This design was run with a modified .lib file in place of the original IHP SG13G2 PDK's. Gate delays, capacitances and power were changed (see the excerpt below), so these are not the results of the original IHP SG13G2. The PDK's .lef, .gds and wire RC files are unchanged.

<file path="src/rtl/enigma_pkg.sv">
// Shared types and constants for the three-rotor scrambler sequencer and
// its rotor datapath.
package enigma_pkg;

   typedef logic [4:0] char_t;

   localparam int ALPHA       = 26;
   localparam int NOTCH_R_DEF = 16;
   localparam int NOTCH_M_DEF = 4;

   typedef enum logic [2:0] {
      ST_IDLE   = 3'd0,
      ST_LOAD   = 3'd1,
      ST_STEP   = 3'd2,
      ST_SETTLE = 3'd3,
      ST_OUT    = 3'd4
   } state_t;

   // Key positions can arrive as any 5-bit value; fold them into the alphabet.
   function automatic char_t mod_alpha(input char_t v, input int alpha);
      return char_t'(int'(v) % alpha);
   endfunction

endpackage

</file>
<file path="src/rtl/enigma_step_decide.sv">
// Enigma stepping decision from pre-step positions. The middle rotor also
// steps when it sits on its own notch (double step).
module enigma_step_decide
   import enigma_pkg::*;
(
   input  char_t pos_m_i,
   input  char_t pos_r_i,
   input  char_t notch_m_i,
   input  char_t notch_r_i,
   output logic  step_en_l_o,
   output logic  step_en_m_o,
   output logic  step_en_r_o
);

   logic m_at_notch;
   logic r_at_notch;

   assign m_at_notch  = (pos_m_i == notch_m_i);
   assign r_at_notch  = (pos_r_i == notch_r_i);

   assign step_en_r_o = 1'b1;
   assign step_en_m_o = r_at_notch | m_at_notch;
   assign step_en_l_o = m_at_notch;

endmodule

</file>
<file path="src/rtl/enigma_step_ctrl.sv">
// Per-character sequencer: key load, stepping pulse, settle wait and result
// handshake for the three-rotor scrambler.
module enigma_step_ctrl
   import enigma_pkg::*;
#(
   parameter int NOTCH_R       = NOTCH_R_DEF,
   parameter int NOTCH_M       = NOTCH_M_DEF,
   parameter int SETTLE_CYCLES = 2,
   parameter int ALPHA         = enigma_pkg::ALPHA
) (
   input  logic        clk,
   input  logic        reset_n,
   input  logic        cfg_valid_in,
   input  logic [4:0]  cfg_pos_l_in,
   input  logic [4:0]  cfg_pos_m_in,
   input  logic [4:0]  cfg_pos_r_in,
   input  logic        char_valid_in,
   input  logic [4:0]  char_in,
   output logic        char_ready_out,
   output logic        res_valid_out,
   output logic [4:0]  res_char_out,
   input  logic        res_ready_in,
   output logic        err_out,
   output logic        rotor_set_out,
   output logic [4:0]  rotor_init_l_out,
   output logic [4:0]  rotor_init_m_out,
   output logic [4:0]  rotor_init_r_out,
   output logic        step_en_l_out,
   output logic        step_en_m_out,
   output logic        step_en_r_out,
   input  logic [4:0]  pos_l_in,
   input  logic [4:0]  pos_m_in,
   input  logic [4:0]  pos_r_in,
   output logic [4:0]  path_char_out,
   input  logic [4:0]  path_res_in,
   output logic        busy_out,
   output logic [15:0] char_count_out
);

   localparam int             CW       = (SETTLE_CYCLES > 1) ? $clog2(SETTLE_CYCLES) : 1;
   localparam logic [CW-1:0]  CNT_LAST = CW'(SETTLE_CYCLES - 1);

   state_t        state_q, state_d;
   logic [CW-1:0] cnt_q, cnt_d;
   char_t         cfg_l_q, cfg_l_d;
   char_t         cfg_m_q, cfg_m_d;
   char_t         cfg_r_q, cfg_r_d;
   char_t         path_q, path_d;
   char_t         res_q, res_d;
   logic          err_q, err_d;
   logic [15:0]   count_q, count_d;

   logic dec_l, dec_m, dec_r;
   logic in_step;

   // The left position never influences stepping in a three-rotor machine.
   logic unused_pos_l;
   assign unused_pos_l = ^pos_l_in;

   enigma_step_decide u_decide (
      .pos_m_i     (pos_m_in),
      .pos_r_i     (pos_r_in),
      .notch_m_i   (char_t'(NOTCH_M)),
      .notch_r_i   (char_t'(NOTCH_R)),
      .step_en_l_o (dec_l),
      .step_en_m_o (dec_m),
      .step_en_r_o (dec_r)
   );

   always_comb begin
      state_d = state_q;
      cnt_d   = cnt_q;
      cfg_l_d = cfg_l_q;
      cfg_m_d = cfg_m_q;
      cfg_r_d = cfg_r_q;
      path_d  = path_q;
      res_d   = res_q;
      err_d   = 1'b0;
      count_d = count_q;
      case (state_q)
         ST_IDLE: begin
            if (cfg_valid_in) begin
               cfg_l_d = mod_alpha(cfg_pos_l_in, ALPHA);
               cfg_m_d = mod_alpha(cfg_pos_m_in, ALPHA);
               cfg_r_d = mod_alpha(cfg_pos_r_in, ALPHA);
               count_d = '0;
               state_d = ST_LOAD;
            end else if (char_valid_in) begin
               if (int'(char_in) < ALPHA) begin
                  path_d  = char_in;
                  state_d = ST_STEP;
               end else begin
                  err_d = 1'b1;
               end
            end
         end
         ST_LOAD: state_d = ST_IDLE;
         ST_STEP: begin
            cnt_d   = '0;
            state_d = ST_SETTLE;
         end
         ST_SETTLE: begin
            if (cnt_q == CNT_LAST) begin
               res_d   = path_res_in;
               state_d = ST_OUT;
            end else begin
               cnt_d = cnt_q + 1'b1;
            end
         end
         ST_OUT: begin
            if (res_ready_in) begin
               count_d = count_q + 16'd1;
               state_d = ST_IDLE;
            end
         end
         default: state_d = ST_IDLE;
      endcase
   end

   always_ff @(posedge clk or negedge reset_n) begin
      if (!reset_n) begin
         state_q <= ST_IDLE;
         cnt_q   <= '0;
         cfg_l_q <= '0;
         cfg_m_q <= '0;
         cfg_r_q <= '0;
         path_q  <= '0;
         res_q   <= '0;
         err_q   <= 1'b0;
         count_q <= '0;
      end else begin
         state_q <= state_d;
         cnt_q   <= cnt_d;
         cfg_l_q <= cfg_l_d;
         cfg_m_q <= cfg_m_d;
         cfg_r_q <= cfg_r_d;
         path_q  <= path_d;
         res_q   <= res_d;
         err_q   <= err_d;
         count_q <= count_d;
      end
   end

   assign in_step          = (state_q == ST_STEP);
   assign step_en_l_out    = in_step & dec_l;
   assign step_en_m_out    = in_step & dec_m;
   assign step_en_r_out    = in_step & dec_r;

   assign char_ready_out   = (state_q == ST_IDLE) & ~cfg_valid_in;
   assign busy_out         = (state_q != ST_IDLE);
   assign res_valid_out    = (state_q == ST_OUT);
   assign res_char_out     = res_q;
   assign err_out          = err_q;
   assign rotor_set_out    = (state_q == ST_LOAD);
   assign rotor_init_l_out = cfg_l_q;
   assign rotor_init_m_out = cfg_m_q;
   assign rotor_init_r_out = cfg_r_q;
   assign path_char_out    = path_q;
   assign char_count_out   = count_q;

endmodule

</file>
<file path="config.mk">
export PLATFORM = ihp-sg13g2
export DESIGN_NAME = enigma_step_ctrl
export DESIGN_NICKNAME = d
export VERILOG_FILES = /design/src/rtl/enigma_pkg.sv /design/src/rtl/enigma_step_decide.sv /design/src/rtl/enigma_step_ctrl.sv
export SDC_FILE = /design/constraint.sdc
export NUM_CORES = 1
export LEC_CHECK = 0
export BUFFER_PORTS_ARGS = -buffer_cell sg13g2_buf_2
export CAP_MARGIN = 20
export CORE_AREA = 18 18 151 154
export CTS_BUF_LIST = sg13g2_buf_2 sg13g2_buf_4 sg13g2_buf_8
export DETAILED_ROUTE_END_ITERATION = 8
export DIE_AREA = 0 0 169 172
export GPL_ROUTABILITY_DRIVEN = 0
export LIB_FILES = /design/modified/sg13g2_stdcell_typ_1p20V_25C.lib
export PLACE_DENSITY = 0.58
export SYNTH_ARGS = -nofsm -noshare
export SYNTH_HDL_FRONTEND = slang
export SYNTH_HIERARCHICAL = 1
export SYNTH_SLANG_ARGS = --single-unit
</file>
<file path="constraint.sdc">
create_clock -name clk -period 1.6 [get_ports clk]
set_input_delay 0.08 -clock clk [delete_from_list [all_inputs] [get_ports clk]]
set_output_delay 0.08 -clock clk [all_outputs]
set_load 0.005 [all_outputs]
</file>
<file path="ihp-sg13g2_excerpts/config.mk">
# Excerpt of ihp-sg13g2/config.mk
# A value set with ?= is a default, which the design's own settings replace.
export DONT_USE_CELLS += \
sg13g2_lgcp_1 \
sg13g2_sighold \
sg13g2_slgcp_1 \
sg13g2_dfrbp_2
export IO_PLACER_V ?= Metal2
export IO_PLACER_H ?= Metal3
export CORE_MARGIN ?= 17.5
export PLACE_DENSITY ?= 0.65
export MIN_ROUTING_LAYER    ?= Metal2
export MAX_ROUTING_LAYER    ?= Metal5
</file>
<file path="ihp-sg13g2_excerpts/tech.lef">
# Excerpt of ihp-sg13g2/lef/sg13g2_tech.lef
LAYER Metal1
  TYPE ROUTING ;
  DIRECTION HORIZONTAL ;
  PITCH 0.42 ;
  WIDTH 0.16 ;
END Metal1
LAYER Metal2
  TYPE ROUTING ;
  DIRECTION VERTICAL ;
  PITCH 0.48 ;
  WIDTH 0.20 ;
END Metal2
LAYER Metal3
  TYPE ROUTING ;
  DIRECTION HORIZONTAL ;
  PITCH 0.42 ;
  WIDTH 0.20 ;
END Metal3
LAYER Metal4
  TYPE ROUTING ;
  DIRECTION VERTICAL ;
  PITCH 0.48 ;
  WIDTH 0.20 ;
END Metal4
LAYER Metal5
  TYPE ROUTING ;
  DIRECTION HORIZONTAL ;
  PITCH 0.42 ;
  WIDTH 0.20 ;
END Metal5
# Excerpt of ihp-sg13g2/lef/sg13g2_stdcell.lef
SITE CoreSite
  CLASS CORE ;
  SIZE 0.48 BY 3.78 ;
END CoreSite
</file>
<file path="ihp-sg13g2_excerpts/setRC.tcl">
# Excerpt of ihp-sg13g2/setRC.tcl
# kohm/um and pF/um, for estimates until the routed wires are extracted.
set_layer_rc -layer Metal2 -resistance 2.53519E-03 -capacitance 1.69121E-04
set_layer_rc -layer Metal3 -resistance 1.54329E-03 -capacitance 1.82832E-04
set_layer_rc -layer Metal4 -resistance 6.31424E-04 -capacitance 1.66454E-04
set_layer_rc -layer Metal5 -resistance 6.84051E-04 -capacitance 8.57431E-05
set_wire_rc -signal -resistance 2.07259E-03 -capacitance 1.73072E-04
set_wire_rc -clock -resistance 2.48603E-03 -capacitance 1.44812E-04
</file>
<file path="ihp-sg13g2_excerpts/modified/cells.lib">
/* modified .lib: these are not the original PDK's values */
/* Excerpt of the modified library that the flow read. Cells: for some kinds of gate, the type with
   the most instances after synthesis (run 1). Some cells of the worst setup path after synthesis
   (run 1) are included. Delay tables are given for some arcs of that path, cut to the rows and
   columns near its slews and loads. Of an arc's conditions, only those that set its delay on the
   path are kept. Further tables are examples, with their first few index points only. Other cells,
   attributes and tables are omitted. */
/* /design/modified/sg13g2_stdcell_typ_1p20V_25C.lib (modified) */
library (sg13g2_stdcell_typ_1p20V_25C) {
  delay_model : table_lookup;
  capacitive_load_unit (1,pf);
  leakage_power_unit : "1pW";
  time_unit : "1ns";
  voltage_unit : "1V";
  input_threshold_pct_fall : 50;
  input_threshold_pct_rise : 50;
  nom_voltage : 1.2;
  output_threshold_pct_fall : 50;
  output_threshold_pct_rise : 50;
  slew_lower_threshold_pct_fall : 20;
  slew_lower_threshold_pct_rise : 20;
  slew_upper_threshold_pct_fall : 80;
  slew_upper_threshold_pct_rise : 80;
  power_lut_template (POWER_7x7ds1) {
    variable_1 : input_transition_time;
    variable_2 : total_output_net_capacitance;
  }
  lu_table_template (TIMING_DELAY_7x7ds1) {
    variable_1 : input_net_transition;
    variable_2 : total_output_net_capacitance;
  }
  power_lut_template (passive_POWER_7x1ds1) {
    variable_1 : input_transition_time;
  }
  cell (sg13g2_a21oi_1) {
    area : 9.072;
    cell_leakage_power : 59.528;
    pin (Y) {
      direction : "output";
      function : "!((A1*A2)+B1)";
      max_capacitance : 0.3;
      timing () {
        related_pin : "A1";
        timing_sense : negative_unate;
        timing_type : combinational;
        cell_rise (TIMING_DELAY_7x7ds1) {
          index_1 ("0.0186, 0.0966");
          index_2 ("0.001, 0.0234");
          values ( \
            "0.0511321, 0.194786", \
            "0.0791861, 0.230167" \
          );
        }
      }
    }
    pin (A1) {
      direction : "input";
      capacitance : 0.00304406;
      rise_capacitance : 0.00301578;
      fall_capacitance : 0.00307234;
    }
    pin (A2) {
      direction : "input";
      capacitance : 0.00307998;
      rise_capacitance : 0.00312678;
      fall_capacitance : 0.00303319;
    }
    pin (B1) {
      direction : "input";
      capacitance : 0.00290707;
      rise_capacitance : 0.00297829;
      fall_capacitance : 0.00283587;
    }
  }
  cell (sg13g2_and2_1) {
    area : 9.072;
    cell_leakage_power : 53.6679;
    pin (X) {
      direction : "output";
      function : "(A*B)";
      max_capacitance : 0.3;
      timing () {
        related_pin : "A";
        timing_sense : positive_unate;
        timing_type : combinational;
        cell_rise (TIMING_DELAY_7x7ds1) {
          index_1 ("0.0186, 0.0966, 0.174");
          index_2 ("0.001, 0.0234");
          values ( \
            "0.130606, 0.266112", \
            "0.19402, 0.331443", \
            "0.235634, 0.374684" \
          );
        }
      }
    }
    pin (A) {
      direction : "input";
      capacitance : 0.0019832;
      rise_capacitance : 0.00198461;
      fall_capacitance : 0.00198178;
    }
    pin (B) {
      direction : "input";
      capacitance : 0.00197817;
      rise_capacitance : 0.00201981;
      fall_capacitance : 0.00193654;
    }
  }
  cell (sg13g2_buf_4) {
    area : 14.5152;
    pin (X) {
      direction : "output";
      function : "A";
      max_capacitance : 1.2;
      timing () {
        related_pin : "A";
        timing_sense : positive_unate;
        timing_type : combinational;
        cell_fall (TIMING_DELAY_7x7ds1) {
          index_1 ("0.0186, 0.0966, 0.174");
          index_2 ("0.001, 0.0936");
          values ( \
            "0.0880469, 0.178571", \
            "0.140782, 0.232728", \
            "0.17558, 0.270468" \
          );
        }
      }
    }
    pin (A) {
      direction : "input";
      capacitance : 0.00303576;
      rise_capacitance : 0.00316454;
      fall_capacitance : 0.00290699;
    }
  }
  cell (sg13g2_buf_8) {
    area : 23.5872;
    cell_leakage_power : 568.006;
    pin (X) {
      direction : "output";
      function : "A";
      max_capacitance : 2.4;
    }
    pin (A) {
      direction : "input";
      capacitance : 0.00702394;
      rise_capacitance : 0.00714126;
      fall_capacitance : 0.00690663;
    }
  }
  cell (sg13g2_dfrbpq_1) {
    area : 48.9888;
    cell_leakage_power : 224.627;
    pin (Q) {
      direction : "output";
      function : "IQ";
      max_capacitance : 0.3;
      timing () {
        related_pin : "CLK";
        timing_sense : non_unate;
        timing_type : rising_edge;
        cell_fall (TIMING_DELAY_7x7ds1) {
          index_1 ("0.0186, 0.0966");
          index_2 ("0.001, 0.0234");
          values ( \
            "0.237599, 0.322042", \
            "0.295517, 0.380154" \
          );
        }
      }
    }
    pin (CLK) {
      direction : "input";
      capacitance : 0.00268659;
      rise_capacitance : 0.00288027;
      fall_capacitance : 0.00246063;
      internal_power () {
        rise_power (passive_POWER_7x1ds1) {
          index_1 ("0.0186, 0.0966, 0.174");
          values ( \
            "0.00607574, 0.00586328, 0.00587779" \
          );
        }
      }
    }
    pin (D) {
      direction : "input";
      capacitance : 0.00137703;
      rise_capacitance : 0.00136724;
      fall_capacitance : 0.00138683;
    }
    pin (RESET_B) {
      direction : "input";
      capacitance : 0.00493406;
      rise_capacitance : 0.00494369;
      fall_capacitance : 0.00492603;
    }
    ff (IQ,IQN) {
      clear : "RESET_B'";
      clocked_on : "CLK";
      next_state : "D";
    }
  }
  cell (sg13g2_inv_1) {
    area : 5.4432;
    cell_leakage_power : 41.5821;
    pin (Y) {
      direction : "output";
      function : "!(A)";
      max_capacitance : 0.3;
      timing () {
        related_pin : "A";
        timing_sense : negative_unate;
        timing_type : combinational;
        cell_rise (TIMING_DELAY_7x7ds1) {
          index_1 ("0.0186, 0.0966");
          index_2 ("0.001, 0.0234");
          values ( \
            "0.0380447, 0.157059", \
            "0.0736918, 0.235651" \
          );
        }
      }
    }
    pin (A) {
      direction : "input";
      capacitance : 0.00301082;
      rise_capacitance : 0.00306516;
      fall_capacitance : 0.0029565;
    }
  }
  cell (sg13g2_mux2_1) {
    area : 18.144;
    cell_leakage_power : 128.096;
    pin (X) {
      direction : "output";
      function : "(!S*A0)+(S*A1)";
      max_capacitance : 0.3;
      timing () {
        related_pin : "S";
        timing_sense : negative_unate;
        timing_type : combinational;
        when : "(A0 * !A1)";
        cell_fall (TIMING_DELAY_7x7ds1) {
          index_1 ("0.174, 0.3294");
          index_2 ("0.001, 0.0234, 0.039");
          values ( \
            "0.251246, 0.336899, 0.384216", \
            "0.290917, 0.376692, 0.423879" \
          );
        }
      }
      internal_power () {
        related_pin : "S";
        rise_power (POWER_7x7ds1) {
          index_1 ("0.0186, 0.0966, 0.174");
          index_2 ("0.001, 0.0234");
          values ( \
            "0.00889523, 0.00926822", \
            "0.00880572, 0.0091598", \
            "0.00877515, 0.00905984" \
          );
        }
      }
    }
    pin (A0) {
      direction : "input";
      capacitance : 0.00236347;
      rise_capacitance : 0.00239956;
      fall_capacitance : 0.00232737;
    }
    pin (A1) {
      direction : "input";
      capacitance : 0.00245192;
      rise_capacitance : 0.00248787;
      fall_capacitance : 0.00241597;
    }
    pin (S) {
      direction : "input";
      capacitance : 0.00429276;
      rise_capacitance : 0.0043321;
      fall_capacitance : 0.00425343;
    }
  }
  cell (sg13g2_nand3_1) {
    area : 9.072;
    cell_leakage_power : 50.5672;
    pin (Y) {
      direction : "output";
      function : "!(A*B*C)";
      max_capacitance : 0.3;
      timing () {
        related_pin : "C";
        timing_sense : negative_unate;
        timing_type : combinational;
        cell_fall (TIMING_DELAY_7x7ds1) {
          index_1 ("0.0966, 0.174");
          index_2 ("0.001, 0.0234, 0.039");
          values ( \
            "0.11605, 0.313268, 0.444067", \
            "0.139845, 0.350256, 0.482779" \
          );
        }
      }
    }
    pin (A) {
      direction : "input";
      capacitance : 0.0024766;
      rise_capacitance : 0.00250754;
      fall_capacitance : 0.00244567;
    }
    pin (B) {
      direction : "input";
      capacitance : 0.00258816;
      rise_capacitance : 0.00267882;
      fall_capacitance : 0.0024975;
    }
    pin (C) {
      direction : "input";
      capacitance : 0.00256209;
      rise_capacitance : 0.00266621;
      fall_capacitance : 0.00245796;
    }
  }
  cell (sg13g2_nor2_1) {
    area : 7.2576;
    cell_leakage_power : 33.9986;
    pin (Y) {
      direction : "output";
      function : "!(A+B)";
      max_capacitance : 0.3;
    }
    pin (A) {
      direction : "input";
      capacitance : 0.0026758;
      rise_capacitance : 0.00265072;
      fall_capacitance : 0.00270088;
    }
    pin (B) {
      direction : "input";
      capacitance : 0.00256877;
      rise_capacitance : 0.00263364;
      fall_capacitance : 0.0025039;
    }
  }
  cell (sg13g2_nor4_1) {
    area : 10.8864;
    pin (Y) {
      direction : "output";
      function : "!(A+B+C+D)";
      max_capacitance : 0.3;
      timing () {
        related_pin : "B";
        timing_sense : negative_unate;
        timing_type : combinational;
        cell_rise (TIMING_DELAY_7x7ds1) {
          index_1 ("0.0186, 0.0966, 0.174");
          index_2 ("0.001, 0.0234");
          values ( \
            "0.175337, 0.596949", \
            "0.214935, 0.638489", \
            "0.241416, 0.671675" \
          );
        }
      }
    }
    pin (A) {
      direction : "input";
      capacitance : 0.00262834;
      rise_capacitance : 0.00259811;
      fall_capacitance : 0.00265856;
    }
    pin (B) {
      direction : "input";
      capacitance : 0.00264264;
      rise_capacitance : 0.00263461;
      fall_capacitance : 0.00265067;
    }
    pin (C) {
      direction : "input";
      capacitance : 0.00261565;
      rise_capacitance : 0.00262783;
      fall_capacitance : 0.00260346;
    }
    pin (D) {
      direction : "input";
      capacitance : 0.00249268;
      rise_capacitance : 0.00257352;
      fall_capacitance : 0.00241184;
    }
  }
  cell (sg13g2_o21ai_1) {
    area : 9.072;
    cell_leakage_power : 49.3896;
    pin (Y) {
      direction : "output";
      function : "!((A1+A2)*B1)";
      max_capacitance : 0.3;
      timing () {
        related_pin : "A1";
        timing_sense : negative_unate;
        timing_type : combinational;
        cell_rise (TIMING_DELAY_7x7ds1) {
          index_1 ("0.0186, 0.0966");
          index_2 ("0.001, 0.0234, 0.039");
          values ( \
            "0.104941, 0.351094, 0.519645", \
            "0.149697, 0.40197, 0.570965" \
          );
        }
      }
      internal_power () {
        related_pin : "B1";
        rise_power (POWER_7x7ds1) {
          index_1 ("0.0186, 0.0966");
          index_2 ("0.001, 0.0234");
          values ( \
            "0.00113925, 0.00148473", \
            "0.00103608, 0.00132595" \
          );
        }
      }
    }
    pin (A1) {
      direction : "input";
      capacitance : 0.00252866;
      rise_capacitance : 0.00259813;
      fall_capacitance : 0.00245919;
    }
    pin (A2) {
      direction : "input";
      capacitance : 0.00250545;
      rise_capacitance : 0.00264566;
      fall_capacitance : 0.00236525;
    }
    pin (B1) {
      direction : "input";
      capacitance : 0.00240722;
      rise_capacitance : 0.00247472;
      fall_capacitance : 0.00233973;
    }
  }
  cell (sg13g2_or3_1) {
    area : 12.7008;
    cell_leakage_power : 96.3192;
    pin (X) {
      direction : "output";
      function : "(A+B+C)";
      max_capacitance : 0.3;
      timing () {
        related_pin : "A";
        timing_sense : positive_unate;
        timing_type : combinational;
        cell_rise (TIMING_DELAY_7x7ds1) {
          index_1 ("0.0186, 0.0966, 0.174");
          index_2 ("0.001, 0.0234, 0.039");
          values ( \
            "0.0871511, 0.178466, 0.237474", \
            "0.142347, 0.234194, 0.293148", \
            "0.179873, 0.273194, 0.332097" \
          );
        }
      }
    }
    pin (A) {
      direction : "input";
      capacitance : 0.002698;
      rise_capacitance : 0.002709;
      fall_capacitance : 0.00268701;
    }
    pin (B) {
      direction : "input";
      capacitance : 0.00262874;
      rise_capacitance : 0.00266696;
      fall_capacitance : 0.00259052;
    }
    pin (C) {
      direction : "input";
      capacitance : 0.0024992;
      rise_capacitance : 0.00259937;
      fall_capacitance : 0.00239905;
    }
  }
  cell (sg13g2_tiehi) {
    area : 7.2576;
    cell_leakage_power : 33.0977;
    pin (L_HI) {
      direction : "output";
      function : "1";
    }
  }
  cell (sg13g2_xnor2_1) {
    area : 14.5152;
    cell_leakage_power : 151.918;
    pin (Y) {
      direction : "output";
      function : "!(A^B)";
      max_capacitance : 0.3;
      timing () {
        related_pin : "A";
        timing_sense : non_unate;
        timing_type : combinational;
        cell_rise (TIMING_DELAY_7x7ds1) {
          index_1 ("0.0186, 0.0966, 0.174");
          index_2 ("0.001, 0.0234, 0.039");
          values ( \
            "0.10988, 0.376558, 0.558221", \
            "0.165514, 0.441538, 0.623936", \
            "0.200075, 0.497661, 0.681635" \
          );
        }
      }
    }
    pin (A) {
      direction : "input";
      capacitance : 0.00444121;
      rise_capacitance : 0.00446743;
      fall_capacitance : 0.00441499;
    }
    pin (B) {
      direction : "input";
      capacitance : 0.00401976;
      rise_capacitance : 0.00403659;
      fall_capacitance : 0.00400294;
    }
  }
}
</file>
(results with the modified .lib)
### Cells and area after synthesis (run 1), for the excerpt's cell types

Instances and area:

| library cell | number | area (µm²) |
|---|---|---|
| dfrbpq_1 | 46 | 2,253.5 |
| o21ai_1 | 32 | 290.3 |
| inv_1 | 23 | 125.2 |
| mux2_1 | 16 | 290.3 |
| a21oi_1 | 14 | 127.0 |
| nand3_1 | 14 | 127.0 |
| nor2_1 | 10 | 72.6 |
| xnor2_1 | 8 | 116.1 |
| and2_1 | 8 | 72.6 |
| or3_1 | 5 | 63.5 |
| buf_8 | 3 | 70.8 |
| buf_4 | 2 | 29.0 |
| nor4_1 | 2 | 21.8 |
| tiehi | 2 | 14.5 |
| other types (19) | 59 | 651.3 |
| total | 244 | 4,325.5 |

### Worst setup path after synthesis (run 1), arc by arc

No wires, ideal clock.

| start of the path | value |
|---|---|
| kind | reg2reg |
| clock arrival at the launching flip-flop | 0.0000 ns |

Arcs:

| library cell | timing arc | edges | slew at the input (ns) | fanout | output load (pF) | cell delay (ns) |
|---|---|---|---|---|---|---|
| dfrbpq_1 | CLK->Q | rise->fall | 0.0000 | 1 | 0.0138 | 0.2718 |
| buf_16 | A->X | fall->fall | 0.0786 | 8 | 0.0226 | 0.1347 |
| nor2_2 | B->Y | fall->rise | 0.0314 | 8 | 0.0187 | 0.1425 |
| nand3_1 | C->Y | rise->fall | 0.1553 | 1 | 0.0029 | 0.1517 |
| buf_4 | A->X | fall->fall | 0.0835 | 7 | 0.0177 | 0.1485 |
| nor4_1 | B->Y | fall->rise | 0.0432 | 1 | 0.0043 | 0.2506 |
| mux2_1 | S->X | rise->fall | 0.2242 | 1 | 0.0014 | 0.2655 |

| end of the path | value |
|---|---|
| arrival time | 1.3654 ns |
| required time | 1.4072 ns |
| path slack | 0.0418 ns |

(results with the modified .lib)
==> results of run 1 <==
==> repair_timing <==
action | in CTS | in global routing
pin swaps | 7 | 19
hold endpoints to repair | 19 | 0
cloned | 0 | 0
resized for setup | 9 | 29
setup buffers | 3 | 16
endpoints found under the setup margin | 22 | 46
hold buffers | 19 | 0
==> state kept, by name, summed over array words and instances, names as in the netlist <==
register          cells
char_count_out       16
err_out               1
rotor_init_r_out      5
rotor_init_l_out      5
path_char_out         5
res_char_out          5
state_q               3
rotor_init_m_out      5
cnt_q                 1
==> logic make-up (layout without fill, tap and decap cells) <==
| group | after synthesis | count (layout) |
|---|---|---|
| other cells | 3 | 11 |
| simple gates | 85 | 85 |
| xor+xnor | 14 | 14 |
| flops | 46 | 46 |
| mux | 16 | 16 |
| compound gates | 49 | 49 |
| buf+inv | 31 | 206 |
==> cell usage in the layout (no fill, tap or decap), types with 9 or more instances in the layout <==
cell           count
mux2_1            16
buf_1             41
dlygate4sd3_1     19
inv_1             23
nor2_1             9
a21oi_1           14
nand3_1           14
dfrbpq_1          42
buf_2            106
nand2_1           13
o21ai_1           32
buf_4              9
==> final cells by class <==
cell class / instances / area, um2
Inverter: 23 / 129
Clock inverter: 2 / 10.9
Timing Repair Buffer: 172 / 1710
Fill cell: 1155 / 11400
Clock buffer: 9 / 131
Sequential cell: 46 / 2260
Tie cell: 11 / 79.8
Multi-Input combinational cell: 164 / 1790
==> worst min-delay path: stages <==
cell	delay, ns
buf_2	0.10
o21ai_1	0.07
o21ai_1	0.08
==> metrics by stage <==
stage	worst slack (ns)	cells	power, mW
CTS	-0.0411	411	2.58
global placement	0.0287	378	2.09
finish	-0.0331	427	2.65
detailed placement	-0.0435	378	2.11
floorplan	0.0418	252	1.71
global route	-0.152	427	2.88
==> power groups by stage <==
stage | Sequential, mW | Clock (mW) | Combinational, mW
finish | 1.24 | 0.410 | 0.998
floorplan | 1.26 | 0 | 0.443
global route | 1.27 | 0.477 | 1.13
detailed placement | 1.25 | 0 | 0.855
CTS | 1.24 | 0.435 | 0.901
global placement | 1.25 | 0 | 0.837
==> final timing paths <==
check	depth (start not counted)	to	from
worst max register to register	5	char_count_out[14]$_DFFE_PN0P_	state_q[1]$_DFFE_PN0P_
worst min register to register	2	rotor_init_r_out[2]$_DFFE_PN0P_	rotor_init_r_out[2]$_DFFE_PN0P_
max in group asynchronous	3	char_count_out[15]$_DFFE_PN0P_	reset_n
worst min-delay path	3	rotor_init_m_out[2]$_DFFE_PN0P_	cfg_pos_m_in[2]
worst max-delay path	5	char_count_out[14]$_DFFE_PN0P_	state_q[1]$_DFFE_PN0P_
min in group asynchronous	1	char_count_out[3]$_DFFE_PN0P_	reset_n
==> metal layers <==
metal / vias to the layer above / GRT usage [%] / part of all wire [%]
Metal4: 0 / 0 / 0.79
Metal3: 24 / 7.85 / 44
Metal5: - / 0 / 0
Metal1: 1230 / - / -
Metal2: 986 / 11.7 / 55
==> flow_summary.toml, run 1 <==
[logic_synthesis]
synth_top_flop_cell = "dfrbpq_1"
synth_most_common_cell = "dfrbpq_1"
synth_comb_area_leader = "simple AND/OR/NAND/NOR gates"
yosysTopAreaCell = "dfrbpq_1"
syn-mean-instance-area_um2 = 17.7
synth-seq-cells = 46
yosysSeqAreaShare_pct = 52.1
synth.area.mux_share_pct = 6.71
synthXorXnorAreaFrac_pct = 4.70
yosys-top-cells-area = "dfrbpq_1 52%, mux2_1 6.7%, o21ai_1 6.7%, a21oi_1 2.9%, nand3_1 2.9%"
synth_top_area_share_pct = 52.1
ys_types = 33
synth_compound_area_share_pct = 10.4
synth_common_cells = "46 x dfrbpq_1, 32 x o21ai_1, 23 x inv_1, 16 x mux2_1"
syn_inst = 244
ys_warn_count = 4
syn_area_um2 = 4330
synth-simple-area-share_pct = 18.9

[clock_tree]
cts_root_buf = "buf_4"
clkSlewWorstSetupHoldPaths_ns = 0.07
cts_sinks = 46
clk_latency_ns = 0.34
cts-buffers-inserted = 9
htreeDepth = 3
clock_path_buffers = 2
cts_tree = "done"

[critical_path]
crit_required_ns = 1.76
endpoint_kind = "flip-flop"
crit_chain = "buf_2 > nor2_2 > and3_2 > nand4_1 > mux2_1"
cp-start-kind = "flip-flop"
reg2reg_slack_ns = -0.03
cp_slowest_stage_delay_ns = 0.42
cp_num_buf_inv = 1
crit_type = "flip-flop to flip-flop"
cp.arrival_ns = 1.80
worst-path-max-fanout = 5
path_delay_family = "simple AND/OR/NAND/NOR gates"
crit_slowest_cell = "and3_2"

[sta]
rsz0062_at_grt = "true"
worst_pin_slew_ns = 0.353
final.min_clock_period_ns = 1.63
hold_viol = 0
finalMaxSlewViolations = 0
drv_fanout = 0
min_period_over_period_pct = 102
fin_skew_ns = 0.00853
slew-limit-headroom_pct = 85.9
fin_setup_tns_ns = -0.0739
holdWs_ns = 0.0399
fmax_mhz = 612
setup-violations-final = 4
finalWorstSetupSlack_ns = -0.0331

[global_routing]
grt_start_max_net_pins = 9
gr-total-overflow = 0
grt_pass1_wl_um = 15300
grt_pass1_vias = 2384
antenna_found_initial = 0
track_usage_pct = 4.77

[final_layout]
layout.nets = 472
drive_above_1_share_pct = 32.6
finish.instance_area_um2 = 6110
final_util_pct = 34.9
diodes = 0
area_growth_syn_to_layout_pct = 41.4

[drt]
via_per_inst = 5.25
dr_total_vias = 2240
wl_per_cell_um = 23.8
wl_metal4_um = 80
drc = 0
wl_metal2_um = 5600
drt_iter0_drc = 71
wl_metal3_um = 4470
postRouteAntennaNets = 0
wirelength_um = 10200
drt_first_pass_iters = 4

[floorplan]
rows = 35
fp.dieArea_um2 = 29100
initial_core_util_pct = 24.7
die_height_um = 172
n_tap_cell = 0
die_w_um = 169
ios = 94
core-area_um2 = 17500

[placed_design]
dp_hpwl_um = 7910
io_buffers = 88
placed_cell_area_um2 = 5360

[power]
seq_power_share_pct = 46.9
irDropWorstVdd_uv = 4790
p_sw_mw = 0.835
p_clk_share_pct = 15.5
powerDensity_nw_per_um2 = 434
power.internal_mw = 1.82
swShare_pct = 31.5
p_leak_nw = 432
pwr-share-comb_pct = 37.7

[run_status]
violations = "negative setup slack"
outcome = "complete, but fails checks"

[worst_hold_path]
worstHoldPathType = "input pin to flip-flop"

[job]
cap_violations = 0
No activity file was read; power rests on OpenSTA's default activity.
==> run 2: changes to the inputs <==
--- a/config.mk
+++ b/config.mk
@@ -5,15 +5,16 @@
 export SDC_FILE = /design/constraint.sdc
 export NUM_CORES = 1
 export LEC_CHECK = 0
+export ABC_CLOCK_PERIOD_IN_PS = 1600
 export BUFFER_PORTS_ARGS = -buffer_cell sg13g2_buf_2
 export CAP_MARGIN = 20
-export CORE_AREA = 18 18 151 154
+export CORE_AREA = 18 18 171 136
 export CTS_BUF_LIST = sg13g2_buf_2 sg13g2_buf_4 sg13g2_buf_8
 export DETAILED_ROUTE_END_ITERATION = 8
-export DIE_AREA = 0 0 169 172
+export DIE_AREA = 0 0 189 154
 export GPL_ROUTABILITY_DRIVEN = 0
 export LIB_FILES = /design/modified/sg13g2_stdcell_typ_1p20V_25C.lib
-export PLACE_DENSITY = 0.58
+export PLACE_DENSITY = 0.59
 export SYNTH_ARGS = -nofsm -noshare
 export SYNTH_HDL_FRONTEND = slang
 export SYNTH_HIERARCHICAL = 1
(results with the modified .lib)
==> flow_summary.toml, run 2 (same netlist as run 1, synthesis figures left out) <==
[run_status]
outcome = "complete, no violations"

[sta]
final.min_clock_period_ns = 1.56
min_period_over_period_pct = 97.3
fmax_mhz = 642
rsz0062_at_grt = "true"
fin_skew_ns = 0.00450
fin_setup_tns_ns = 0
drv_fanout = 0
worst_pin_slew_ns = 0.325
holdWs_ns = 0.101
slew-limit-headroom_pct = 87.0
finalMaxSlewViolations = 0
finalWorstSetupSlack_ns = 0.0425
setup-violations-final = 0
hold_viol = 0

[critical_path]
path_delay_family = "simple AND/OR/NAND/NOR gates"
cp.arrival_ns = 1.61
cp_num_buf_inv = 1
endpoint_kind = "flip-flop"
crit_required_ns = 1.66
reg2reg_from = "char_count_out[2]$_DFFE_PN0P_"
crit_type = "flip-flop to flip-flop"
worst-path-max-fanout = 3
crit_chain = "buf_1 > and2_1 > and4_2 > xnor2_1 > nor2_1"
startpoint = "char_count_out[2]$_DFFE_PN0P_"
cp-start-kind = "flip-flop"
crit_slowest_cell = "and4_2"
cp_slowest_stage_delay_ns = 0.45

[global_routing]
gr-total-overflow = 0
grt_start_max_net_pins = 9
grt_pass1_vias = 2219
grt_pass1_wl_um = 14800
track_usage_pct = 4.51
antenna_found_initial = 0

[placed_design]
dp_cells = 375
io_buffers = 88
dpl_worst_slack_ns = -0.0178
dp_hpwl_um = 7840
placed_cell_area_um2 = 5340

[floorplan]
die_height_um = 154
n_tap_cell = 0
initial_core_util_pct = 25.0
ios = 94
fp.dieArea_um2 = 29100
rows = 30
core-area_um2 = 17300
die_w_um = 189

[clock_tree]
ctsHoldBuffers = 0
cts-buffers-inserted = 9
clkSlewWorstSetupHoldPaths_ns = 0.04
cts_tree = "done"
clk_latency_ns = 0.25
cts_root_buf = "buf_8"
clock_path_buffers = 2
cts_sinks = 46
htreeDepth = 3

[power]
irDropWorstVdd_uv = 4440
p_sw_mw = 0.844
powerDensity_nw_per_um2 = 479
p_leak_nw = 435
p_clk_share_pct = 22.2
power.internal_mw = 1.87
seq_power_share_pct = 46.0
swShare_pct = 31.1
pwr-share-comb_pct = 31.8

[final_layout]
multiInputGateArea_um2 = 1810
largest_reg_flops = 16
register_area_um2 = 2260
drive_above_1_share_pct = 32.3
final_common_cell = "buf_2"
num-fill-cells = 1148
layout.nets = 435
fin_cells = 390
finish.instance_area_um2 = 5660
most-common-layout-cells = "98 x buf_2, 42 x dfrbpq_1, 37 x buf_1"
area_growth_syn_to_layout_pct = 30.9
diodes = 0

[drt]
via_per_inst = 5.25
drt_first_pass_iters = 4
drc = 0
dr_total_vias = 2048
wl_metal3_um = 4360
wirelength_um = 9530
drt_iter0_drc = 74
wl_metal2_um = 5130
wl_per_cell_um = 24.4
postRouteAntennaNets = 0
wl_metal4_um = 43

[worst_hold_path]
worstHoldPathType = "input pin to flip-flop"
hold_start = "cfg_pos_l_in[4]"

[job]
cap_violations = 0
run 2: worst paths after layout:
kind	endpoint	slack, ns	depth (start not counted)
setup / recovery	char_count_out[3]$_DFFE_PN0P_	0.04	5
hold / removal	rotor_init_l_out[4]$_DFFE_PN0P_	0.10	3
setup reg to reg	char_count_out[3]$_DFFE_PN0P_	0.04	5
hold reg to reg	rotor_init_l_out[1]$_DFFE_PN0P_	0.45	2
max in group asynchronous	cnt_q$_DFFE_PN0P_	0.85	3
min in group asynchronous	rotor_init_r_out[3]$_DFFE_PN0P_	0.37	2
run 2: routing by layer:
layer,up-vias,part of all wire (%),global-route usage [%]
Metal1,1158,-,-
Metal2,877,54,10.7
Metal3,13,46,7.71
Metal4,0,0.45,0
Metal5,-,0,0
run 2: tightest hold or removal path, delay by kind of cell:
family,cells,cell delay [ns]
compound gates,1,0.06
buf+inv,1,0.09
simple gates,1,0.05
run 2: timing repair:
item | in CTS | in global routing
pin swaps | 3 | 16
resized for setup | 7 | 12
setup endpoints to repair | 8 | 39
setup buffers | 1 | 3
run 2: area by class of cell:
| cell class | count | area share, % |
|---|---|---|
| Clock buffer | 9 | 3.75 |
| Clock inverter | 2 | 0.192 |
| Inverter | 23 | 2.21 |
| Multi-Input combinational cell | 164 | 32.1 |
| Sequential cell | 46 | 39.9 |
| Tie cell | 11 | 1.41 |
| Timing Repair Buffer | 135 | 20.4 |
run 2: stage by stage:
step	utilization, %	total power [mW]
final	32.7	2.71
after global routing	32.7	2.94
after CTS	32.4	2.74
after detailed placement	30.8	2.11
after global placement	30.8	2.09
after floorplan	-	1.71
run 2: power groups by stage:
stage / Clock [mW] / Combinational (mW) / Sequential [mW]
floorplan: 0 / 0.443 / 1.26
global placement: 0 / 0.844 / 1.24
detailed placement: 0 / 0.849 / 1.26
CTS: 0.623 / 0.875 / 1.25
global route: 0.672 / 0.990 / 1.28
finish: 0.601 / 0.862 / 1.25
==> run 3: changes to the inputs <==
--- a/config.mk
+++ b/config.mk
@@ -5,13 +5,15 @@
 export SDC_FILE = /design/constraint.sdc
 export NUM_CORES = 1
 export LEC_CHECK = 0
+export ABC_AREA = 1
 export ABC_CLOCK_PERIOD_IN_PS = 1600
 export BUFFER_PORTS_ARGS = -buffer_cell sg13g2_buf_2
 export CAP_MARGIN = 20
-export CORE_AREA = 18 18 171 136
+export CORE_AREA = 18 18 169 134
 export CTS_BUF_LIST = sg13g2_buf_2 sg13g2_buf_4 sg13g2_buf_8
+export CTS_CLUSTER_DIAMETER = 30
 export DETAILED_ROUTE_END_ITERATION = 8
-export DIE_AREA = 0 0 189 154
+export DIE_AREA = 0 0 187 152
 export GPL_ROUTABILITY_DRIVEN = 0
 export LIB_FILES = /design/modified/sg13g2_stdcell_typ_1p20V_25C.lib
 export PLACE_DENSITY = 0.59
(results with the modified .lib)
==> flow_summary.toml, run 3 <==
[logic_synthesis]
syn_area_um2 = 4170
yosysSeqAreaShare_pct = 54.1
synth_common_cells = "46 x dfrbpq_1, 40 x nand2_1, 36 x inv_1, 20 x o21ai_1, 18 x nand3_1"
synth_top_area_share_pct = 54.1
syn_inst = 263
yosysTopAreaCell = "dfrbpq_1"
syn-mean-instance-area_um2 = 15.8
synth-seq-cells = 46
yosys-top-cells-area = "dfrbpq_1 54%, nand2_1 7.0%, mux2_1 5.2%, inv_1 4.7%, o21ai_1 4.4%"
ys_warn_count = 4
synth_most_common_cell = "dfrbpq_1"
ys_types = 29
synth_top_flop_cell = "dfrbpq_1"

[final_layout]
largest_reg_flops = 16
fin_cells = 442
drive_above_1_share_pct = 33.5
final_common_cell = "buf_2"
layout.nets = 487
diodes = 0
area_growth_syn_to_layout_pct = 42.8
final_util_pct = 34.8
most-common-layout-cells = "98 x buf_2, 53 x buf_1, 40 x dfrbpq_1"

[clock_tree]
clock_path_buffers = 2
cts-buffers-inserted = 9
clkSlewWorstSetupHoldPaths_ns = 0.04
cts_tree = "done"
cts_root_buf = "buf_8"
htreeDepth = 3
clk_latency_ns = 0.25
cts_sinks = 46

[floorplan]
n_tap_cell = 0
ios = 94
initial_core_util_pct = 24.4
die_w_um = 187
fp.dieArea_um2 = 28400
rows = 30
die_height_um = 152
core-area_um2 = 17100

[placed_design]
dpl_worst_slack_ns = -0.113
io_buffers = 88
dp_hpwl_um = 7630
dp_cells = 415

[drt]
via_per_inst = 4.91
dr_total_vias = 2170
drc = 0
postRouteAntennaNets = 0
wl_per_cell_um = 21.8
drt_first_pass_iters = 4
drt_iter0_drc = 98
wirelength_um = 9620

[critical_path]
reg2reg_from = "state_q[1]$_DFFE_PN0P_"
endpoint_kind = "flip-flop"
cp_num_buf_inv = 3
reg2reg_slack_ns = -0.10
crit_slowest_cell = "dfrbpq_2"
cp-start-kind = "flip-flop"
worst-path-max-fanout = 3
ff2ff_path_depth = 10
crit_required_ns = 1.63
cp_slowest_stage_delay_ns = 0.29
worstReg2RegEnd = "char_count_out[7]$_DFFE_PN0P_"
cp.arrival_ns = 1.73
crit_type = "flip-flop to flip-flop"
crit_chain = "nor2_2 > buf_1 > nand3_1 > buf_2 > a21oi_2 > nand3_1 > nor2b_2 > buf_1 > nor2_2 > nor3_2"
path_delay_family = "simple AND/OR/NAND/NOR gates"

[global_routing]
grt_pass1_wl_um = 14500
grt_start_max_net_pins = 9
gr-total-overflow = 0
antenna_found_initial = 0
track_usage_pct = 4.47
grt_pass1_vias = 2360

[sta]
worst_pin_slew_ns = 0.336
fin_setup_tns_ns = -0.446
finalWorstSetupSlack_ns = -0.102
finalMaxSlewViolations = 0
drv_fanout = 0
min_period_over_period_pct = 106
slew-limit-headroom_pct = 86.6
rsz0062_at_grt = "true"
hold_viol = 0
fin_skew_ns = 0.00417
holdWs_ns = 0.0911
setup-violations-final = 9
fmax_mhz = 588
final.min_clock_period_ns = 1.70

[worst_hold_path]
whs_path_depth = 3
hold_start = "cfg_pos_l_in[1]"
min_to = "rotor_init_l_out[1]$_DFFE_PN0P_"
worstHoldPathType = "input pin to flip-flop"

[job]
cap_violations = 0

[run_status]
outcome = "complete, but fails checks"
violations = "negative setup slack"

[power]
powerDensity_nw_per_um2 = 493
p_leak_nw = 418
irDropWorstVdd_uv = 5000
[run 3: changes by cell type after synthesis, sizes merged, moves of 7 or more]
cell and delta:
nor2b +15, inv +16, nor2 +7, xnor2 -7
o21ai -12, nand2 +28, and2 -7
[run 3: where the power goes]
group / internal (mW) / total (mW) / switching [mW]
Combinational: 0.553 / 1.07 / 0.514
Sequential: 1.16 / 1.27 / 0.115
Clock: 0.315 / 0.595 / 0.279
[run 3: per-stage QoR]
step           area [um2]  total power, mW
2_1_floorplan        4280             1.71
3_3_place_gp         5430             2.21
3_5_place_dp         5430             2.23
4_1_cts              5730             2.89
5_1_grt              5950             3.19
6_report             5950             2.93
[run 3: logic make-up (layout without fill, tap and decap cells)]
kind of cell,count (synthesis),after routing,synth area share (%)
AND/OR/NAND/NOR,118,118,23.9
flip-flops,46,46,54.1
buffers and inverters,44,208,6.57
AO/OA/AOI/OAI,36,36,8.31
multiplexers,12,12,5.22
XOR/XNOR,4,4,1.39
other,3,18,0.522
[run 3: worst max path at each step]
stage	startpoint	to	slack [ns]	cells past startpoint
CTS	state_q[0]$_DFFE_PN0P_	char_count_out[6]$_DFFE_PN0P_	-0.10	9
global placement	state_q[0]$_DFFE_PN0P_	char_count_out[10]$_DFFE_PN0P_	-0.05	9
detailed placement	state_q[0]$_DFFE_PN0P_	rotor_init_m_out[3]$_DFFE_PN0P_	-0.11	7
finish	state_q[1]$_DFFE_PN0P_	char_count_out[7]$_DFFE_PN0P_	-0.10	10
floorplan	state_q[0]$_DFFE_PN0P_	char_count_out[2]$_DFFE_PN0P_	-0.01	9
global route	state_q[1]$_DFFE_PN0P_	char_count_out[7]$_DFFE_PN0P_	-0.28	9
[run 3: cell type report]
class	instances	area, um2
multi-input combinational	170	1680
inverter	39	230
tie	18	131
timing repair buffer	158	1420
clock buffer	9	212
sequential	46	2260
clock inverter	2	10.9
fill	1153	11100
[run 3: repair_timing]
item | in CTS | in global routing
endpoints found under the setup margin | 35 | 44
resized for setup | 17 | 27
pin swaps | 3 | 15
setup buffers | 4 | 14
hold buffers | 0 | 0
[run 3: routing by layer]
metal	up-vias	share of wire, %	wire length [um]	global-route usage, %
Metal5	-	0	0	0
Metal3	21	45	4340	7.87
Metal4	0	0.87	84	0
Metal2	925	54	5200	10.2
Metal1	1224	-	-	-
[run 3: worst register-to-register path, stage by stage, from the launching register on]
cell and delay [ns]:
dfrbpq_2 0.29, nor2_2 0.11, buf_1 0.13, nand3_1 0.09, buf_2 0.15, a21oi_2 0.09, nand3_1 0.16, nor2b_2 0.14
buf_1 0.14, nor2_2 0.06, nor3_2 0.13
